[config.mk]
export PLATFORM = asap7
export DESIGN_NAME = lc3b_pmem_arbiter_flat
export DESIGN_NICKNAME = d
export VERILOG_FILES = /design/src/rtl/lc3b_pmem_arbiter_if.sv /design/src/rtl/lc3b_pmem_arbiter.sv /design/src/flat_wrapper.sv
export SDC_FILE = /design/constraint.sdc
export NUM_CORES = 1
export LEC_CHECK = 0
export ABC_AREA = 1
export BUFFER_PORTS_ARGS = -buffer_cell BUFx2_ASAP7_75t_R
export CAP_MARGIN = 5
export CORE_AREA = 1 1 23.9 24.1
export CORNER = TC
export DETAILED_ROUTE_END_ITERATION = 10
export DIE_AREA = 0 0 24.9 25.1
export MAX_ROUTING_LAYER = M5
export PLACE_DENSITY_LB_ADDON = 0.05
export RECOVER_POWER = 25
export SYNTH_ARGS = -nofsm -noshare
export SYNTH_HDL_FRONTEND = slang
export SYNTH_SLANG_ARGS = --single-unit
export TNS_END_PERCENT = 50
[constraint.sdc]
# times in ps, capacitances in fF
create_clock -name clk -period 280 [get_ports clk]
set_input_delay 14 -clock clk [delete_from_list [all_inputs] [get_ports clk]]
set_output_delay 14 -clock clk [all_outputs]
set_load 0.5 [all_outputs]
[src/rtl/lc3b_pmem_arbiter_if.sv]
// rtl/lc3b_pmem_arbiter_if.sv - cache/memory bus bundle for the LC-3b physical-memory arbiter
// slave: the arbiter's view; master: the caches and memory driving it.
interface lc3b_pmem_arbiter_if #(
    parameter int ADDR_WIDTH = 16,
    parameter int LINE_WIDTH = 128,
    parameter int CNT_WIDTH  = 16
);
    logic                  icache_pmem_read;
    logic [ADDR_WIDTH-1:0] icache_pmem_address;
    logic [LINE_WIDTH-1:0] icache_pmem_rdata;
    logic                  icache_pmem_resp;

    logic                  dcache_pmem_read;
    logic                  dcache_pmem_write;
    logic [ADDR_WIDTH-1:0] dcache_pmem_address;
    logic [LINE_WIDTH-1:0] dcache_pmem_wdata;
    logic [LINE_WIDTH-1:0] dcache_pmem_rdata;
    logic                  dcache_pmem_resp;

    logic                  pmem_read;
    logic                  pmem_write;
    logic [ADDR_WIDTH-1:0] pmem_address;
    logic [LINE_WIDTH-1:0] pmem_wdata;
    logic [LINE_WIDTH-1:0] pmem_rdata;
    logic                  pmem_resp;

    logic                  busy;
    logic [CNT_WIDTH-1:0]  icache_grants;
    logic [CNT_WIDTH-1:0]  dcache_grants;

    modport slave (
        input  icache_pmem_read, icache_pmem_address,
        output icache_pmem_rdata, icache_pmem_resp,
        input  dcache_pmem_read, dcache_pmem_write, dcache_pmem_address, dcache_pmem_wdata,
        output dcache_pmem_rdata, dcache_pmem_resp,
        output pmem_read, pmem_write, pmem_address, pmem_wdata,
        input  pmem_rdata, pmem_resp,
        output busy, icache_grants, dcache_grants
    );

    modport master (
        output icache_pmem_read, icache_pmem_address,
        input  icache_pmem_rdata, icache_pmem_resp,
        output dcache_pmem_read, dcache_pmem_write, dcache_pmem_address, dcache_pmem_wdata,
        input  dcache_pmem_rdata, dcache_pmem_resp,
        input  pmem_read, pmem_write, pmem_address, pmem_wdata,
        output pmem_rdata, pmem_resp,
        input  busy, icache_grants, dcache_grants
    );
endinterface

[src/rtl/lc3b_pmem_arbiter.sv]
// rtl/lc3b_pmem_arbiter.sv - icache/dcache arbiter for the single LC-3b physical-memory port
// Registered grant, combinational pass-through of the granted client's strobes and data.
module lc3b_pmem_arbiter #(
    parameter int ADDR_WIDTH = 16,
    parameter int LINE_WIDTH = 128,
    parameter int CNT_WIDTH  = 16
) (
    input  logic                 clk,
    input  logic                 rst_n,
    lc3b_pmem_arbiter_if.slave   bus
);
    typedef enum logic [1:0] {
        IDLE    = 2'd0,
        GRANT_I = 2'd1,
        GRANT_D = 2'd2
    } state_e;

    state_e               state_q, state_d;
    logic                 last_grant_q, last_grant_d;
    logic [CNT_WIDTH-1:0] icache_cnt_q, icache_cnt_d;
    logic [CNT_WIDTH-1:0] dcache_cnt_q, dcache_cnt_d;

    logic icache_req;
    logic dcache_req;

    assign icache_req = bus.icache_pmem_read;
    assign dcache_req = bus.dcache_pmem_read | bus.dcache_pmem_write;

    assign bus.busy          = (state_q != IDLE);
    assign bus.icache_grants = icache_cnt_q;
    assign bus.dcache_grants = dcache_cnt_q;

    always_ff @(posedge clk or negedge rst_n) begin
        if (!rst_n) begin
            state_q      <= IDLE;
            last_grant_q <= 1'b0;
            icache_cnt_q <= '0;
            dcache_cnt_q <= '0;
        end else begin
            state_q      <= state_d;
            last_grant_q <= last_grant_d;
            icache_cnt_q <= icache_cnt_d;
            dcache_cnt_q <= dcache_cnt_d;
        end
    end

    always_comb begin
        state_d               = state_q;
        last_grant_d          = last_grant_q;
        icache_cnt_d          = icache_cnt_q;
        dcache_cnt_d          = dcache_cnt_q;
        bus.pmem_read         = 1'b0;
        bus.pmem_write        = 1'b0;
        bus.pmem_address      = '0;
        bus.pmem_wdata        = '0;
        bus.icache_pmem_resp  = 1'b0;
        bus.icache_pmem_rdata = '0;
        bus.dcache_pmem_resp  = 1'b0;
        bus.dcache_pmem_rdata = '0;

        unique case (state_q)
            IDLE: begin
                // On contention the client that did not win last time goes next.
                if (icache_req && (!dcache_req || last_grant_q)) begin
                    state_d      = GRANT_I;
                    last_grant_d = 1'b0;
                    if (icache_cnt_q != '1) begin
                        icache_cnt_d = icache_cnt_q + CNT_WIDTH'(1);
                    end
                end else if (dcache_req) begin
                    state_d      = GRANT_D;
                    last_grant_d = 1'b1;
                    if (dcache_cnt_q != '1) begin
                        dcache_cnt_d = dcache_cnt_q + CNT_WIDTH'(1);
                    end
                end
            end

            GRANT_I: begin
                bus.pmem_read    = bus.icache_pmem_read;
                bus.pmem_address = bus.icache_pmem_address;
                if (bus.pmem_resp) begin
                    bus.icache_pmem_resp  = 1'b1;
                    bus.icache_pmem_rdata = bus.pmem_rdata;
                    state_d               = IDLE;
                end
            end

            GRANT_D: begin
                bus.pmem_read    = bus.dcache_pmem_read;
                bus.pmem_write   = bus.dcache_pmem_write;
                bus.pmem_address = bus.dcache_pmem_address;
                bus.pmem_wdata   = bus.dcache_pmem_wdata;
                if (bus.pmem_resp) begin
                    bus.dcache_pmem_resp  = 1'b1;
                    bus.dcache_pmem_rdata = bus.pmem_rdata;
                    state_d               = IDLE;
                end
            end

            default: begin
                state_d = IDLE;
            end
        endcase
    end
endmodule

[src/flat_wrapper.sv]
// flat-port wrapper written by rule: the top's interface ports become plain ports
module lc3b_pmem_arbiter_flat 
#(
    parameter int ADDR_WIDTH = 16,
    parameter int LINE_WIDTH = 128,
    parameter int CNT_WIDTH  = 16
)
  (clk, rst_n, bus_icache_pmem_read, bus_icache_pmem_address, bus_icache_pmem_rdata, bus_icache_pmem_resp, bus_dcache_pmem_read, bus_dcache_pmem_write, bus_dcache_pmem_address, bus_dcache_pmem_wdata, bus_dcache_pmem_rdata, bus_dcache_pmem_resp, bus_pmem_read, bus_pmem_write, bus_pmem_address, bus_pmem_wdata, bus_pmem_rdata, bus_pmem_resp, bus_busy, bus_icache_grants, bus_dcache_grants);
  lc3b_pmem_arbiter_if #(.ADDR_WIDTH(ADDR_WIDTH), .LINE_WIDTH(LINE_WIDTH), .CNT_WIDTH(CNT_WIDTH)) bus_i ();
  input  logic clk;
  input  logic rst_n;
  input wire logic [$bits(bus_i.icache_pmem_read)-1:0] bus_icache_pmem_read;
  input wire logic [$bits(bus_i.icache_pmem_address)-1:0] bus_icache_pmem_address;
  output wire logic [$bits(bus_i.icache_pmem_rdata)-1:0] bus_icache_pmem_rdata;
  output wire logic [$bits(bus_i.icache_pmem_resp)-1:0] bus_icache_pmem_resp;
  input wire logic [$bits(bus_i.dcache_pmem_read)-1:0] bus_dcache_pmem_read;
  input wire logic [$bits(bus_i.dcache_pmem_write)-1:0] bus_dcache_pmem_write;
  input wire logic [$bits(bus_i.dcache_pmem_address)-1:0] bus_dcache_pmem_address;
  input wire logic [$bits(bus_i.dcache_pmem_wdata)-1:0] bus_dcache_pmem_wdata;
  output wire logic [$bits(bus_i.dcache_pmem_rdata)-1:0] bus_dcache_pmem_rdata;
  output wire logic [$bits(bus_i.dcache_pmem_resp)-1:0] bus_dcache_pmem_resp;
  output wire logic [$bits(bus_i.pmem_read)-1:0] bus_pmem_read;
  output wire logic [$bits(bus_i.pmem_write)-1:0] bus_pmem_write;
  output wire logic [$bits(bus_i.pmem_address)-1:0] bus_pmem_address;
  output wire logic [$bits(bus_i.pmem_wdata)-1:0] bus_pmem_wdata;
  input wire logic [$bits(bus_i.pmem_rdata)-1:0] bus_pmem_rdata;
  input wire logic [$bits(bus_i.pmem_resp)-1:0] bus_pmem_resp;
  output wire logic [$bits(bus_i.busy)-1:0] bus_busy;
  output wire logic [$bits(bus_i.icache_grants)-1:0] bus_icache_grants;
  output wire logic [$bits(bus_i.dcache_grants)-1:0] bus_dcache_grants;
  assign bus_i.icache_pmem_read = bus_icache_pmem_read;
  assign bus_i.icache_pmem_address = bus_icache_pmem_address;
  assign bus_icache_pmem_rdata = bus_i.icache_pmem_rdata;
  assign bus_icache_pmem_resp = bus_i.icache_pmem_resp;
  assign bus_i.dcache_pmem_read = bus_dcache_pmem_read;
  assign bus_i.dcache_pmem_write = bus_dcache_pmem_write;
  assign bus_i.dcache_pmem_address = bus_dcache_pmem_address;
  assign bus_i.dcache_pmem_wdata = bus_dcache_pmem_wdata;
  assign bus_dcache_pmem_rdata = bus_i.dcache_pmem_rdata;
  assign bus_dcache_pmem_resp = bus_i.dcache_pmem_resp;
  assign bus_pmem_read = bus_i.pmem_read;
  assign bus_pmem_write = bus_i.pmem_write;
  assign bus_pmem_address = bus_i.pmem_address;
  assign bus_pmem_wdata = bus_i.pmem_wdata;
  assign bus_i.pmem_rdata = bus_pmem_rdata;
  assign bus_i.pmem_resp = bus_pmem_resp;
  assign bus_busy = bus_i.busy;
  assign bus_icache_grants = bus_i.icache_grants;
  assign bus_dcache_grants = bus_i.dcache_grants;
  lc3b_pmem_arbiter #(.ADDR_WIDTH(ADDR_WIDTH), .LINE_WIDTH(LINE_WIDTH), .CNT_WIDTH(CNT_WIDTH)) u_core (.clk(clk), .rst_n(rst_n), .bus(bus_i));
endmodule
After elaboration in Yosys (flattened, before gate mapping):

Cells that the tools add are included.
W data, S select, Z words.

* add/sub/neg operators: 2
* multiply operators: 0
* divide/modulo/power cells: 0
* $lt $le $gt $ge: 0
* equal/unequal tests: 6
* shifts and indexed selects: 0
* multiplexer cells: 16
* bitwise gates (word level): 2
* reductions and logical operators: 11

Operators by type and width (number)
* $mux W128: 4
* $add A16 B1 Y16 const B: 2
* $ne A16 B16 Y1 const B: 2
* $pmux W16 S2: 1
* $mux W1: 6
* $mux W2: 3
* $pmux W2 S2: 1
* $reduce_and A2 Y1: 2
* $reduce_and A4 Y1: 1
* $reduce_bool A2 Y1: 2
* $ne A3 B1 Y1 const B: 1
* $reduce_and A3 Y1: 1
* $eq A2 B1 Y1 const B: 1
* $eq A2 B2 Y1 const B: 1
* $logic_not A2 Y1: 1
* $ne A2 B1 Y1 const B: 1
* $pmux W1 S2: 1
* $reduce_or A2 Y1: 1
* $logic_and A1 B1 Y1: 1
* $logic_not A1 Y1: 1
* $logic_or A1 B1 Y1: 1
* $not A1 Y1: 1
* $or A1 B1 Y1: 1

* flip-flop bits (word level): 35
* latch bits: 0
* RAM bits: 0
* ROM bits: 0
* bits of input ports: 294
* word-level logic and storage cells: 41
* memories: 0

Logic depth before layout (Yosys ltp):

Gate-level depths: netlist of the first run.

* word-level depth: 6
* gate-level depth with buffers: 8

Worst setup path before layout of the first run:

Ideal clock, no wire load.

* kind: reg2reg
* from: reg u_core.dcache_cnt_q[0] (netlist: u_core.bus.dcache_grants[0])
* to: reg u_core.dcache_cnt_q[0] (netlist: u_core.bus.dcache_grants[0])
* arrival time: 246.9 ps
* path slack: 14.2 ps
* stages on the path, launching flop included: 7
* clock period less this slack: 265.8 ps
* cells stage by stage: DFFASRHQNx1 -> NOR2x2 -> NAND2x2 -> NOR2x2 -> NAND3x2 -> NAND2x2 -> XOR2x2

* word-level cells in the longest chain between the ends: 2
* elaborated cells on any way between the ends: 3
* classes of those cells: add/sub (1); eq/ne (1); reduce/logical (1)

RTL lines
* start, declared: line lc3b_pmem_arbiter.sv:21 `logic [CNT_WIDTH-1:0] dcache_cnt_q, dcache_cnt_d;`
* start signal, assigned: line lc3b_pmem_arbiter.sv:43 `dcache_cnt_q <= dcache_cnt_d;`
* parallel branches: the longest is 2 deep, another holds $add A16 B1 Y16

Parallel ways; which one is timed is not known.
A chain may end at the register's enable or synchronous reset.

Worst setup path after layout of the first run:

* from: reg u_core.state_q[0]
* to: out bus_pmem_address[10]

* word-level cells in the longest chain between the ends: 2
* elaborated cells on any way between the ends: 3
* classes of those cells: eq/ne (2); mux (1)

RTL lines
* start, declared: line lc3b_pmem_arbiter.sv:18 `state_e state_q, state_d;`
* start signal, assigned: line lc3b_pmem_arbiter.sv:40 `state_q <= state_d;`
* $eq A2 B2 Y1 or $eq A2 B1 Y1 (tied branches): line lc3b_pmem_arbiter.sv:61 `unique case (state_q)`
* $pmux W16 S2 *: line lc3b_pmem_arbiter.sv:61
* end, declared: line flat_wrapper.sv:24 `output wire logic [$bits(bus_i.pmem_address)-1:0] bus_pmem_address;`

Every way passes the cells marked *; elsewhere a longest branch is shown, timed or not.

==> impl_results.md, run 1 <==
* Detail Placement HPWL at 5190 um
* Final core utilization at 28.3%
* TritonCTS clock tree: built
* Global placement routability congestion at 0.768
* M3 GRT Util at 17.5%
* Main flop type after synthesis: DFFASRHQNx1
* DP Area at 137 um2
* Core region area at 524 um2
* CP max-delay cell: DFFASRHQNx1
* DR vias at 11,416
* DRT M2 WL at 2200 um
* Final hold violations at 0
* Clock period minus worst slack at 283 ps
* Top post-synthesis cells by area: AND3x1 43%, DFFASRHQNx1 17%, BUFx2 8.2%, XOR2x2 4.5%, NOR2x1 4.1%
* Initial Util at 15.1%
* Max IR drop VDD at 4130 uV
* Failing checks: setup timing
* Total gr overflow at 0
* GRT M4 Usage at 7.51%
* WL per Instance at 3.65 um
* Sequential fraction of the synthesis area at 16.8%
* Routed wl M4 at 956 um
* Area growth from synthesis to layout at 87.6%
* Ant. Diodes at 0
* Largest net degree at the start of global routing at 64
* Vias per cell at 6.74
* Status: complete, but fails checks
* Via count of the first global-routing pass at 9,855
* Clock transition at path regs at 16 ps
* Actual slew at the worst max-slew pin at 178 ps
* Bufs and invs on worst path at 3
* Sink Count at 35
* Biggest area consumer among synthesized cells: AND3x1
* Cell family with most CP delay: flip-flops
* Synth unique cells at 31
* Most Crowded Layer GR: M2
* Final #Nets at 1,817
* # fillers at 2,792
* # IOs at 731
* First-pass GRT wire length at 7880 um
* Avg Inst Size Synth at 0.104 um2
* RSZ-0062 raised after global routing: yes
* Synth warn at 1
* Max-Cap Viols at 0
* Endpoints failing setup at 19
* Rows at 85
* Top achievable clock speed at 3540 MHz
* Total CTS buffers at 5
* Crit path max fanout at 62
* Final instance area at 148 um2
* Synth top area share at 43.2%
* Fin crit share at 101%
* CP Cell Sequence: INVx2 -> NOR2x2 -> BUFx16f -> AO22x2 -> BUFx3
* Routed Antenna Nets at 0
* FFs w/ async S/R, synth at 100%
* Leakage at 156 nW
* PortBufs at 730
* Chip width at 24.9 um
* Most frequent cell after synthesis: AND3x1
* M2 GRT Util at 22.2%
* WS Path Type: flop to output port
* Synthesized cell area at 79.0 um2
* Layout cell share with drive strength beyond 1 at 60.5%
* Setup WS post-layout at -2.71 ps
* Die area at 625 um2
* CP endpoint kind: output port
* Post-route DRC at 0
* Post-Route WL at 6180 um
* Rel. slew slack at 44.3%
* Slew Limit Fails at 0
* Reg-to-reg slack, setup at -0.4 ps
* Mapped Cells at 757
* H-tree levels at 2
* First-pass DRT Iterations at 4
* Startpoint types: flop
* CP required at 266 ps
* FF+latch count, synth at 35
* Buffer depth of the longest clock path at 2
* PwrDens at 16,900 nW/um2
* Worst Hold Class: input pin to async pin
* Clock root cell: BUFx8
* Die Y at 25.1 um
* WL M3 at 2330 um
* GRT Util Overall at 14.1%
* WP data arrival at 269 ps
* Worst Skew at 2.49 ps
* Top post-synthesis cells by count: 390 x AND3x1, 89 x BUFx2, 41 x INVx1
* Worst-Skew Late Latency at 48 ps
* Initial DRC Count at 207
* Max incr delay on CP at 69 ps
stage by stage:
step / std cells / TNS [ps] / hold slack, ps / setup WS [ps] / power (mW)
after floorplan: 791 / 0 / -7.16 / 14.2 / 1.26
final: 1693 / -18.5 / 5.66 / -2.71 / 2.51
after global placement: 1647 / 0 / 49.0 / 12.3 / 2.02
after CTS: 1665 / -52.4 / 10.4 / -4.75 / 2.29
after global routing: 1693 / -1061 / 10.4 / -12.0 / 2.61
after detailed placement: 1647 / 0 / 49.5 / 11.3 / 2.00
cell type report:
class / count / area, um2 / share of cell area [%]
timing repair buffer: 819 / 67.1 / 45.3
multi-input combinational: 577 / 57.5 / 38.8
sequential: 35 / 13.3 / 8.96
tap: 170 / 4.96 / 3.35
inverter: 49 / 2.51 / 1.69
tie: 35 / 1.53 / 1.03
clock buffer: 7 / 1.25 / 0.847
timing repair inverter: 1 / 0.0729 / 0.0492
report_power, final:
part	switching, mW	internal (mW)
registers	0.0399	0.191
logic	1.02	1.11
clock network	0.0541	0.0876
final timing paths:
path	start	endpoint	cells past startpoint
hold / removal	rst_n	u_core.bus.dcache_grants[0]	2
hold reg to reg	u_core.bus.icache_grants[15]	u_core.bus.icache_grants[15]	1
max in group asynchronous	rst_n	u_core.bus.icache_grants[15]	2
setup reg to reg	u_core.state_q[0]	u_core.bus.dcache_grants[4]	10
setup / recovery	u_core.state_q[0]	bus_pmem_address[10]	5
min in group clk	bus_icache_pmem_read	u_core.last_grant_q	4
kinds of logic after synthesis:
logic type	after synthesis	synth area share (%)
flops	35	16.8
buf+inv	144	12.4
simple gates	486	55.8
other cells	1	0.0554
compound gates	67	10.1
xor+xnor	24	4.88
placed cells by master (no fill, tap or decap), drive strengths merged:
cell type	instances
BUF	826
AND3	390
INV	50
NOR2	41
NAND2	40
DFFASRHQN	35
TIEHI	35
OAI21	25
XOR2	22
AOI21	21
AO22	17
NAND3	6
AND2	4
NOR3	2
OA21	2
XNOR2	2
AO21	2
OR2	1
AND4	1
OR3	1
flip-flops by register name (all words and copies together) (netlist names):
register                  flops
u_core.bus.dcache_grants     16
u_core.bus.icache_grants     16
u_core.last_grant_q           1
u_core.state_q                2
routing by layer:
layer	vias up	part of all wire, %
M7	-	0
M6	0	0
M5	0	11
M4	490	15
M3	1105	38
M2	5717	36
M1	4104	-
worst register-to-register path: stages (launching register included):
cell	delay (ps)
DFFASRHQNx1	69
BUFx6f	29
BUFx6f	19
BUFx6f	16
NAND2x2	14
AOI21x1	18
NAND2x2	22
INVx4	13
NAND2x2	25
INVx3	21
AOI21x1	15
repair_timing:
item | in CTS | in global routing
hold endpoints to repair | 12 | 0
endpoints found under the setup margin | 401 | 331
hold buffers | 1 | 0
gates cloned | 4 | 12
resized for setup | 49 | 120
pin swaps | 7 | 82
setup buffers | 6 | 16
Note: power is estimated with default switching activity, not from simulation.
==> inputs of run 2 (changes only) <==
CELL_PAD_IN_SITES_DETAIL_PLACEMENT = 1   (was default)
CELL_PAD_IN_SITES_GLOBAL_PLACEMENT = 1   (was default)
CORE_AREA = 1 1 24.3 24.5   (was 1 1 23.9 24.1)
DIE_AREA = 0 0 25.3 25.5   (was 0 0 24.9 25.1)
HOLD_SLACK_MARGIN = 6.0   (was default)
clock period = 260 ps   (was 280 ps; I/O delays follow)
==> run 2 against run 1 <==
  * The run still ends with setup timing unresolved
  * Non-clock buffer count rose by 6
  * Final cell count rose by 0.47%
  * Global-route usage rose by 0.47 points
  * Via count rose by 0.34%
  * Clock skew rose by 0.59 ps
  * Power rose by 11%
  * Sequential share of layout area fell by 0.13 points
  * Largest cell class unchanged
  * Largest power group unchanged
==> impl_results.md, run 2 (same netlist as run 1, synthesis figures left out) <==
* Status: complete, but fails checks
* Failing checks: setup timing
* CP Cell Sequence: BUFx6f -> NOR2x2 -> BUFx12f -> BUFx12f -> AND3x1 -> BUFx3
* Rel. slew slack at 43.5% (-0.82 points)
* Routed wl M4 at 1030 um (+7.2%)
* Highest-count cells in the layout ignoring fill and taps: 633 x BUFx2, 379 x AND3x1, 145 x BUFx3
* WP data arrival at 273 ps (+5 ps)
* Via count of the first global-routing pass at 10,399 (+5.5%)
* # IOs at 731 (unchanged)
* Max-Cap Viols at 0 (unchanged)
* Chip width at 25.3 um (+1.6%)
* Slew Limit Fails at 0 (unchanged)
* TritonCTS clock tree: built
* Leakage at 162 nW (+3.6%)
* Initial DRC Count at 216 (+4.3%)
* WHS at 7.47 ps (+1.81 ps)
* WS Path Type: flop to output port
* Crit path max fanout at 16 (-74%)
* Clock transition at path regs at 16 ps (about the same)
* Actual slew at the worst max-slew pin at 181 ps (+2.62 ps)
* Largest net degree at the start of global routing at 131 (+100%)
* Detail Placement HPWL at 5500 um (+6.1%)
* DR vias at 11,455 (+0.34%)
* Buffer depth of the longest clock path at 2 (unchanged)
* Most common cell after layout, fill and taps aside: BUFx2
* Rows at 86 (+1.2%)
* Die Y at 25.5 um (+1.6%)
* Seq pwr share at 8.8% (-0.4 points)
* CP max-delay cell: DFFASRHQNx1
* WL per Instance at 3.88 um (+6.3%)
* Cells after DPL at 1,661 (+0.85%)
* Vias per cell at 6.73 (-0.13%)
* Pint at 1.54 mW (+11%)
* H-tree levels at 2 (unchanged)
* Post-route DRC at 0 (unchanged)
* Clock root cell: BUFx8
* Final #Nets at 1,822 (+0.28%)
* Area growth from synthesis to layout at 90.3%
* Sink Count at 35 (unchanged)
* CP required at 247 ps (-19 ps)
* Core region area at 540 um2 (+3.1%)
* Bufs and invs on worst path at 4 (+1)
* Cell mode on critical path: BUFx12f
* Clk network pwr share at 5.7% (about the same)
* Cell Count, Final, Fillers Out at 1,701 (+0.47%)
* Setup WS post-layout at -26.4 ps (-23.7 ps)
* Fin crit share at 110%
* Endpoints failing setup at 396 (+377)
* DRT M2 WL at 2430 um (+11%)
* Routed Antenna Nets at 0 (unchanged)
* # fillers at 3,285 (+18%)
* First-pass GRT wire length at 8360 um (+6.0%)
* Top achievable clock speed at 3490 MHz
* Max incr delay on CP at 69 ps (about the same)
* Final hold violations at 0 (unchanged)
* Total gr overflow at 0 (unchanged)
* Clock period minus worst slack at 286 ps
* CP endpoint kind: output port
* Cell family with most CP delay: buffers and inverters
* PortBufs at 730 (unchanged)
* Comb pwr share at 85.5% (+0.4 points)
* Layout cell share with drive strength beyond 1 at 58.8% (-1.7 points)
* PwrDens at 18,500 nW/um2 (+9.2%)
* Startpoint types: flop
* GRT Util Overall at 14.6% (+0.47 points)
* Worst Hold Class: input pin to async pin
* Worst-Skew Late Latency at 49 ps (about the same)
* WL M3 at 2440 um (+4.6%)
* Post-Route WL at 6600 um (+6.8%)
* Initial Util at 14.6% (-0.45 points)
* RSZ-0062 raised after global routing: yes
* Total CTS buffers at 5 (unchanged)
* Net Sw Frac at 44.4% (-0.062 points)
* Worst Skew at 3.08 ps (+0.592 ps)
* First-pass DRT Iterations at 4 (unchanged)
* Ant. Diodes at 0 (unchanged)
* Net Switching at 1.23 mW (+11%)
* Die area at 645 um2 (+3.2%)
* Global placement routability congestion at 0.689 (-10%)
* Max IR drop VDD at 5530 uV (+34%)
==> run 2: changes by cell type in the layout (fill, tap and decap cells not counted), sizes merged <==
cell | before | now
BUF | 826 | 832
==> run 2: layer usage <==
layer	up-vias	global-route usage, %	share of wire [%]
M1	4116	-	-
M2	5830	22.9	37
M3	1017	17.9	37
M4	492	8.99	16
M5	0	6.44	11
M6	0	-	0
M7	-	-	0
==> run 2: final timing paths <==
path                                                    from                            to  slack [ps]  depth (start not counted)
worst max-delay path                       u_core.state_q[0]     bus_icache_pmem_rdata[89]         -26                          6
worst min-delay path                                   rst_n   u_core.bus.dcache_grants[1]           7                          2
worst max register to register   u_core.bus.dcache_grants[2]   u_core.bus.dcache_grants[6]          -2                          7
worst min register to register  u_core.bus.dcache_grants[15]  u_core.bus.dcache_grants[15]          56                          1
max in group asynchronous                              rst_n  u_core.bus.icache_grants[12]         212                          2
min in group clk                        bus_icache_pmem_read           u_core.last_grant_q          17                          4
==> run 2: metrics by stage <==
stage          setup slack (ps)  cell area [um2]  power (mW)  utilization [%]  setup TNS [ps]
2_1_floorplan             -3.28             80.4        1.36                -           -32.1
3_3_place_gp               1.45              139        2.26             25.7               0
3_5_place_dp              0.476              139        2.24             25.7               0
4_1_cts                   -27.9              143        2.54             26.5           -8042
5_1_grt                   -36.2              150        2.91             27.8          -10765
6_report                  -26.4              150        2.78             27.8           -6681
==> run 2: timing repair <==
item | in CTS | in global routing
hold buffers | 1 | 0
gates cloned | 6 | 18
hold endpoints to repair | 35 | 0
setup buffers | 5 | 2
gates resized for setup | 64 | 102
pin swaps | 44 | 86
endpoints found under the setup margin | 403 | 416
==> run 2: power by group through the flow <==
stage | logic [mW] | registers, mW | clock network, mW
final | 2.38 | 0.245 | 0.158
after global placement | 2.01 | 0.253 | 0
after floorplan | 1.09 | 0.267 | 0
after global routing | 2.49 | 0.248 | 0.166
after CTS | 2.13 | 0.246 | 0.162
after detailed placement | 1.99 | 0.254 | 0
==> run 2: cell type report <==
class	instances	area, um2	share of cell area, %
Sequential cell	35	13.3	8.83
Timing Repair Buffer	825	69.5	46.2
Inverter	49	2.46	1.64
Tie cell	35	1.53	1.02
Clock inverter	1	0.0729	0.0485
Multi-Input combinational cell	577	57.2	38.1
Tap cell	172	5.02	3.34
Clock buffer	7	1.25	0.834
